===== src/rtl/legv8_multicycle_ctrl.sv =====
// legv8_multicycle_ctrl
// Main control FSM for a multi-cycle LEGv8 core. Moves one instruction at a
// time through fetch/decode/execute/memory/write-back over a shared ALU and a
// single shared memory port. It also counts retired instructions and traps on
// opcodes it does not decode.
module legv8_multicycle_ctrl #(
  parameter int CNT_W = 32
) (
  input  logic             clk,
  input  logic             rst_n,
  input  logic [10:0]      op_code,
  input  logic             zero,
  input  logic             mem_ready,
  output logic [1:0]       ALUOp,
  output logic             alu_src_a,
  output logic [1:0]       alu_src_b,
  output logic             reg2loc,
  output logic             mem_read,
  output logic             mem_write,
  output logic             i_or_d,
  output logic             ir_write,
  output logic             pc_write,
  output logic             pc_src,
  output logic             reg_write,
  output logic             mem_to_reg,
  output logic             instr_done,
  output logic             illegal,
  output logic [CNT_W-1:0] retired
);

  typedef enum logic [3:0] {
    S_RST, S_FETCH, S_DECODE, S_EXEC_R, S_R_WB, S_MEM_ADDR,
    S_MEM_RD, S_MEM_WB, S_MEM_WR, S_BR_CBZ, S_BR_B, S_TRAP
  } state_t;

  typedef enum logic [2:0] {
    OP_RTYPE, OP_LDUR, OP_STUR, OP_CBZ, OP_B, OP_ILL
  } op_class_t;

  // Map the 11-bit opcode field onto the instruction classes the FSM handles.
  function automatic op_class_t classify(input logic [10:0] op);
    op_class_t cls;
    if (op == 11'b10001011000 || op == 11'b11001011000 ||
        op == 11'b10001010000 || op == 11'b10101010000) begin
      cls = OP_RTYPE;
    end else if (op == 11'b11111000010) begin
      cls = OP_LDUR;
    end else if (op == 11'b11111000000) begin
      cls = OP_STUR;
    end else if (op[10:3] == 8'b10110100) begin
      cls = OP_CBZ;
    end else if (op[10:5] == 6'b000101) begin
      cls = OP_B;
    end else begin
      cls = OP_ILL;
    end
    return cls;
  endfunction

  state_t           state_r;
  state_t           state_nxt_s;
  op_class_t        op_class_s;
  logic [CNT_W-1:0] retired_r;

  assign op_class_s = classify(op_code);
  assign retired    = retired_r;

  // State register; reset aborts any instruction in flight.
  always_ff @(posedge clk or negedge rst_n) begin
    if (!rst_n) begin
      state_r <= S_RST;
    end else begin
      state_r <= state_nxt_s;
    end
  end

  // Retired-instruction counter, wraps naturally at all-ones.
  always_ff @(posedge clk or negedge rst_n) begin
    if (!rst_n) begin
      retired_r <= {CNT_W{1'b0}};
    end else if (instr_done) begin
      retired_r <= retired_r + {{(CNT_W-1){1'b0}}, 1'b1};
    end else begin
      retired_r <= retired_r;
    end
  end

  // Next-state and Moore strobes; mem_ready/zero only gate the few
  // outputs that complete a handshake or a conditional branch.
  always_comb begin
    state_nxt_s = state_r;
    ALUOp       = 2'b00;
    alu_src_a   = 1'b0;
    alu_src_b   = 2'b00;
    reg2loc     = 1'b0;
    mem_read    = 1'b0;
    mem_write   = 1'b0;
    i_or_d      = 1'b0;
    ir_write    = 1'b0;
    pc_write    = 1'b0;
    pc_src      = 1'b0;
    reg_write   = 1'b0;
    mem_to_reg  = 1'b0;
    instr_done  = 1'b0;
    illegal     = 1'b0;
    case (state_r)
      S_RST: begin
        state_nxt_s = S_FETCH;
      end
      S_FETCH: begin
        mem_read  = 1'b1;
        alu_src_b = 2'b01;
        if (mem_ready) begin
          ir_write    = 1'b1;
          pc_write    = 1'b1;
          state_nxt_s = S_DECODE;
        end else begin
          state_nxt_s = S_FETCH;
        end
      end
      S_DECODE: begin
        alu_src_b = 2'b11;
        reg2loc   = (op_class_s == OP_CBZ) || (op_class_s == OP_STUR);
        case (op_class_s)
          OP_RTYPE: state_nxt_s = S_EXEC_R;
          OP_LDUR:  state_nxt_s = S_MEM_ADDR;
          OP_STUR:  state_nxt_s = S_MEM_ADDR;
          OP_CBZ:   state_nxt_s = S_BR_CBZ;
          OP_B:     state_nxt_s = S_BR_B;
          default:  state_nxt_s = S_TRAP;
        endcase
      end
      S_EXEC_R: begin
        alu_src_a   = 1'b1;
        ALUOp       = 2'b10;
        state_nxt_s = S_R_WB;
      end
      S_R_WB: begin
        reg_write   = 1'b1;
        instr_done  = 1'b1;
        state_nxt_s = S_FETCH;
      end
      S_MEM_ADDR: begin
        alu_src_a = 1'b1;
        alu_src_b = 2'b10;
        reg2loc   = (op_class_s == OP_STUR);
        if (op_class_s == OP_STUR) begin
          state_nxt_s = S_MEM_WR;
        end else begin
          state_nxt_s = S_MEM_RD;
        end
      end
      S_MEM_RD: begin
        mem_read = 1'b1;
        i_or_d   = 1'b1;
        if (mem_ready) begin
          state_nxt_s = S_MEM_WB;
        end else begin
          state_nxt_s = S_MEM_RD;
        end
      end
      S_MEM_WB: begin
        reg_write   = 1'b1;
        mem_to_reg  = 1'b1;
        instr_done  = 1'b1;
        state_nxt_s = S_FETCH;
      end
      S_MEM_WR: begin
        mem_write = 1'b1;
        i_or_d    = 1'b1;
        reg2loc   = 1'b1;
        if (mem_ready) begin
          instr_done  = 1'b1;
          state_nxt_s = S_FETCH;
        end else begin
          state_nxt_s = S_MEM_WR;
        end
      end
      S_BR_CBZ: begin
        alu_src_a   = 1'b1;
        ALUOp       = 2'b01;
        reg2loc     = 1'b1;
        pc_src      = 1'b1;
        pc_write    = zero;
        instr_done  = 1'b1;
        state_nxt_s = S_FETCH;
      end
      S_BR_B: begin
        pc_src      = 1'b1;
        pc_write    = 1'b1;
        instr_done  = 1'b1;
        state_nxt_s = S_FETCH;
      end
      S_TRAP: begin
        illegal     = 1'b1;
        state_nxt_s = S_TRAP;
      end
      default: begin
        state_nxt_s = S_RST;
      end
    endcase
  end

endmodule

===== config.mk =====
export PLATFORM = ihp-sg13g2
export DESIGN_NAME = legv8_multicycle_ctrl
export DESIGN_NICKNAME = d
export VERILOG_FILES = /design/src/rtl/legv8_multicycle_ctrl.sv
export SDC_FILE = /design/constraint.sdc
export NUM_CORES = 1
export LEC_CHECK = 0
export BUFFER_PORTS_ARGS = -buffer_cell sg13g2_buf_2
export CORE_MARGIN = 20
export CORE_UTILIZATION = 45
export DETAILED_ROUTE_END_ITERATION = 10
export GPL_TIMING_DRIVEN = 0
export PLACE_DENSITY = 0.76
export SYNTH_ARGS = -nofsm -noshare
export SYNTH_HDL_FRONTEND = slang
export SYNTH_SLANG_ARGS = --single-unit

===== constraint.sdc =====
create_clock -name clk -period 3.7 [get_ports clk]
set_input_delay 0.555 -clock clk [delete_from_list [all_inputs] [get_ports clk]]
set_output_delay 0.555 -clock clk [all_outputs]
set_load 0.005 [all_outputs]

==> Yosys cells after proc, flatten, opt, wreduce, memory -nomap -nowiden <==
Index checks and enable logic that the tools add are counted.
Widths: inputs -> output; s select.
{ "word_totals": {"regBits": 36, "elab_cells": 67} }
{ "op_classes": {"n_addsub": 1, "eq_ne": 23, "mux": 26, "reduce_logical": 15} }
{ "op_table": {"columns": ["op", "n"], "rows": [
  ["$eq 11x11->1 const B", 6],
  ["$add 32x1->32 const B", 1],
  ["$pmux 4 s8", 1],
  ["$eq 4x3->1 const B", 4],
  ["$eq 4x4->1 const B", 4],
  ["$pmux 4 s4", 1],
  ["$mux 1", 12],
  ["$mux 3", 4],
  ["$reduce_or 2->1", 6],
  ["$eq 4x2->1 const B", 2],
  ["$eq 8x8->1 const B", 1],
  ["$mux 4", 2],
  ["$eq 3x2->1 const B", 2],
  ["$eq 6x3->1 const B", 1],
  ["$pmux 1 s3", 2],
  ["$pmux 2 s3", 1],
  ["$reduce_or 5->1", 1],
  ["$eq 4x1->1 const B", 1],
  ["$logic_not 4->1", 1],
  ["$logic_or 1x1->1", 4],
  ["$pmux 2 s2", 1],
  ["$reduce_or 4->1", 1],
  ["$eq 3x1->1 const B", 1],
  ["$eq 3x3->1 const B", 1],
  ["4 further kinds", 4]
]} }

==> Depth between registers and ports, before layout <==
{ "logic_depth": {"word_depth": 10, "ltp_mapped": 8} }

==> Worst setup path before layout <==
Ideal clock, no wire load.
{ "synth_timing": {"kind": "input to output", "from": "in op_code[10]", "to": "out reg2loc", "arrival_time_ns": 1.070, "required_time_ns": 3.145, "setup_slack_ns": 2.075, "path_stages": 5, "path_cell_list": "nor2b_1 nand4_1 a21oi_1 o21ai_1 nand2b_1"} }
{ "synth_between": {"elab_chain_cells": 9, "elab_cells_between_ends": 20} }
{ "synth_rtl": {"columns": ["element", "line", "rtl"], "rows": [
  ["from (decl)", "11", "input logic [10:0] op_code,"],
  ["$eq 6x3->1", "52", "end else if (op[10:5] == 6'b000101) begin"],
  ["$mux 1", "52", null],
  ["$mux 3", "50", "end else if (op[10:3] == 8'b10110100) begin"],
  ["$mux 3", "48", "end else if (op == 11'b11111000000) begin"],
  ["$mux 3", "46", "end else if (op == 11'b11111000010) begin"],
  ["$mux 3 (*)", "43", "if (op == 11'b10001011000 || op == 11'b11001011000 ||"],
  ["$eq 3x2->1, on equally long branches", "123, 146", null],
  ["$logic_or 1x1->1", "123", "reg2loc = (op_class_s == OP_CBZ) || (op_class_s == OP_STUR);"],
  ["$pmux 1 s3 (*)", "106", "case (state_r)"],
  ["to (decl)", "17", "output logic reg2loc,"]
]} }
Mark *: on every way between the ends. The rest lies on a longest branch, timed or not.

==> Worst setup path in the final report <==
{ "layout_timing": {"from": "reg state_r[0]", "to": "out pc_write"} }
{ "layout_between": {"elab_chain_cells": 2, "elab_cells_between_ends": 4} }
{ "layout_rtl": {"columns": ["element", "line", "rtl"], "rows": [
  ["from (decl)", "60", "state_t state_r;"],
  ["from (signal assigned)", "73", "state_r <= state_nxt_s;"],
  ["$eq 4x4->1 or $eq 4x1->1 (tied branches)", "106", null],
  ["$pmux 1 s3 (*)", "106", null],
  ["to (decl)", "22", "output logic pc_write,"]
]} }
Marks and branches as above.

==> results_tabular.tex <==
\begin{tabular}{lr}
\hline
Metric & Value \\
\hline
\multicolumn{2}{l}{\textbf{Status}} \\
\quad Result of the run & complete, no violations \\
\multicolumn{2}{l}{\textbf{Placed design}} \\
\quad I/O Buffers & 62 \\
\quad Placed Cells & around 310 \\
\quad Placed wire-length estimate & 6.05 mm \\
\quad Final weighted congestion in routability-driven placement & roughly 0.54 \\
\multicolumn{2}{l}{\textbf{Detailed routing}} \\
\quad Total vias in the final route & 1875 \\
\quad DR WL/cell & about 23 µm \\
\quad Number of iterations in the first detailed-routing pass & 4 \\
\quad Detail Route Antenna Nets & 0 \\
\quad Avg Vias per Cell & 5.75 \\
\quad DRC viols & 0 \\
\quad Drt initial violations & between 100 and 150 \\
\quad Total detailed-routing wirelength & between 7 and 8 mm \\
\multicolumn{2}{l}{\textbf{STA}} \\
\quad Tmin final & roughly 1900 ps \\
\quad Pins over their slew limit & 0 \\
\quad Worst rel slew slack & 87.3\% \\
\quad Minimum hold slack & 275 ps \\
\quad Number of max-fanout violations in the final report & 0 \\
\quad Setup repair after global routing missed its margin & no \\
\quad Pin slew with the least headroom to its limit & $\sim$320 ps \\
\quad Clock skew after layout & 4.58 ps \\
\quad Part of the cycle the worst path needs & between 50\% and 60\% \\
\quad Setup TNS & 0 ps \\
\quad Hold violation count in the final report & 0 \\
\quad Count of endpoints failing setup in the final report & 0 \\
\quad Max Clock Freq & between 500 and 600 MHz \\
\multicolumn{2}{l}{\textbf{Worst hold path}} \\
\quad Start point of the worst hold path & retired[31]\$\_DFFE\_PN0P\_ \\
\quad Min-delay worst type & register to register \\
\multicolumn{2}{l}{\textbf{Worst setup path}} \\
\quad Required time reported for the critical path endpoint & approximately 3100 ps \\
\quad Crit path kind & register to output port \\
\quad Slowest-stage cell, CP & nor2b\_1 \\
\quad Startpoint of the worst register-to-register path & state\_r[2]\$\_DFF\_PN0\_ \\
\quad Largest fanout on the critical path & 8 \\
\quad Nature of the critical path startpoint & register \\
\quad Cell-by-cell listing of the critical path & buf\_4, buf\_1, nor2b\_1, nand2\_1, nor2\_1, nand2b\_1, buf\_2 \\
\quad Maximum single-stage delay on the critical path & approximately 210 ps \\
\quad Start point of the critical path & state\_r[0]\$\_DFF\_PN0\_ \\
\quad FF-to-FF setup slack & $\sim$1900 ps \\
\quad Signal arrival time at the worst endpoint & 1330 ps \\
\quad Crit path capture type & output port \\
\multicolumn{2}{l}{\textbf{Clocking}} \\
\quad Post-cts hold buffer count & 0 \\
\quad Root buffer cell & buf\_4 \\
\quad Largest buffer count on any clock path & 2 \\
\quad TritonCTS clock tree & done \\
\quad Htree depth & 3 \\
\quad Sinks on Clock Net & 36 \\
\quad Post CTS Setup Buffer Count & 0 \\
\quad Number of clock buffers inserted by TritonCTS & 9 \\
\quad Clock input transition at the sequential cells of the worst setup and hold paths & roughly 40 ps \\
\quad Clock latency at the later pin of the worst-skew pair & between 200 and 250 ps \\
\quad Count of instances resized after the clock tree is built & 0 \\
\multicolumn{2}{l}{\textbf{GRT}} \\
\quad Global-route Metal2 utilization & 15.5\% \\
\quad Antenna violations before repair & 0 \\
\quad Global-route layer with the greatest usage & Metal2 \\
\quad Global-route usage over all layers & approximately 6.0\% \\
\quad Maximum number of pins on one net before global-route repair & 9 \\
\quad Global-route wire length before repair & 12.0 mm \\
\quad Global-route Metal3 utilization & a little under a tenth \\
\quad Global route total overflow & 0 \\
\quad Metal4 demand-to-capacity share in global routing & 0\% \\
\quad Vias in the first global route & roughly 1900 \\
\multicolumn{2}{l}{\textbf{Synthesis}} \\
\quad Prevailing post-synth register cell & dfrbpq\_1 \\
\quad Post-Synthesis Mean Instance Area & roughly 17 µm² \\
\quad Seq/Total Area, Yosys & a little under half \\
\quad Leading post-synthesis cells by cell area & dfrbpq\_1 (45\%), xor2\_1 (6.3\%), xnor2\_1 (5.6\%) \\
\quad Yosys warning count & 1 \\
\quad Area leader, netlist & dfrbpq\_1 \\
\quad Portion of synthesized cell area occupied by the leading cell type & 45.3\% \\
\quad Cell area after synthesis & 0.00390 mm² \\
\quad Top-count cell post-synth & dfrbpq\_1 \\
\quad Synthesized netlist cell count & 235 \\
\quad Post-synthesis net count & 250 \\
\quad Synth top cells by count & dfrbpq\_1 (36), nor2\_1 (23), nand2\_1 (21) \\
\quad Post-synthesis register bit count & 36 \\
\quad Number of different library cells in the post-synthesis netlist & 31 \\
\multicolumn{2}{l}{\textbf{Cells and area}} \\
\quad Fraction of final layout cells sized beyond drive strength 1 & between 20 and 30\% \\
\quad Total inserted antenna cells & 0 \\
\quad Area Growth Syn to Fin & 21.3\% \\
\quad Post-layout nets & 339 \\
\quad Post-Layout Cell Count & around 330 \\
\multicolumn{2}{l}{\textbf{Floorplanning}} \\
\quad Starting utilization of the core area & approximately half \\
\quad Number of tap cells added at floorplan & 0 \\
\quad Cell row count & 23 \\
\quad Die height & roughly 130 µm \\
\quad Number of top-level pins & between 60 and 70 \\
\quad Die area & between 0.015 and 0.02 mm² \\
\quad Die outline width & between 100 and 150 µm \\
\quad Total core area & 0.00805 mm² \\
\multicolumn{2}{l}{\textbf{Flow run}} \\
\quad Max\_cap viols & 0 \\
\multicolumn{2}{l}{\textbf{Pwr}} \\
\quad Power consumption & around 1.2 mW \\
\quad IR Drop Worst-Case VDD & 0.00548 V \\
\quad Leak Pwr & approximately 230 nW \\
\quad Cell Pwr Density & roughly 260 mW/mm² \\
\hline
\end{tabular}
-- area by class of cell --
cell class,instances,area (µm²)
Fill cell,472,3330
Multi-Input combinational cell,169,1850
Sequential cell,36,1760
Timing Repair Buffer,78,679
Buffer,11,181
Clock buffer,9,131
Inverter,19,105
Clock inverter,4,21.8
-- kinds of logic after synthesis --
family,Yosys count,synth area share (%)
flops,36,45.3
buf+inv,30,7.36
xor+xnor,32,11.9
simple gates,112,28.7
compound gates,23,5.82
mux,2,0.931
-- flip-flops by register name, indices dropped and copies added (netlist names) --
register / flops
retired: 32
state_r: 4
-- through the flow --
step / utilization (%) / instance area [µm²] / worst slack (ps)
floorplan: - / 3900 / 2070
global placement: 55.4 / 4460 / 1840
detailed placement: 56.8 / 4580 / 1830
CTS: 58.7 / 4730 / 1810
global route: 58.7 / 4730 / 1680
finish: 58.7 / 4730 / 1820
-- path summary, 6_finish.rpt --
kind / end / cells after the start
setup / recovery: pc_write / 7
setup reg to reg: retired[25]$_DFFE_PN0P_ / 10
max in group asynchronous: retired[7]$_DFFE_PN0P_ / 3
hold reg to reg: retired[31]$_DFFE_PN0P_ / 1
min in group asynchronous: retired[31]$_DFFE_PN0P_ / 2
hold / removal: retired[31]$_DFFE_PN0P_ / 1
-- layer usage --
layer	up-vias	wire length, µm
Metal1	1008	-
Metal2	848	4030
Metal3	19	3410
Metal4	0	47
Metal5	-	0
-- report_power, final --
part / switching [mW] / internal (mW) / total (mW)
Combinational: 0.212 / 0.188 / 0.400
Clock: 0.0884 / 0.0922 / 0.181
Sequential: 0.0305 / 0.598 / 0.628
-- worst max-delay path: cells and delay by family (launching register included) --
| kind | cells | cell delay, ps |
|---|---|---|
| simple gates | 4 | 570 |
| buf+inv | 3 | 340 |
| flops | 1 | 190 |
-- placed cells by master, fill, tap and decap left out, types with 2 or more instances in the layout --
cell type and count:
nor3_1 10, xnor2_1 15, inv_1 22, and2_1 3, o21ai_1 9, xor2_1 17
nor2b_1 4, nand2b_1 4, buf_2 63, nor4_1 6, buf_4 13, nor4_2 9
nand4_1 7, mux2_1 2, buf_8 2, dfrbpq_1 36, nor2_1 23, nand2_1 21
or3_1 2, nand3_1 10, buf_1 19, a21oi_1 10, nor2b_2 2, a221oi_1 3
and4_1 4, or2_1 5
Power figures use the tool's default switching activity.
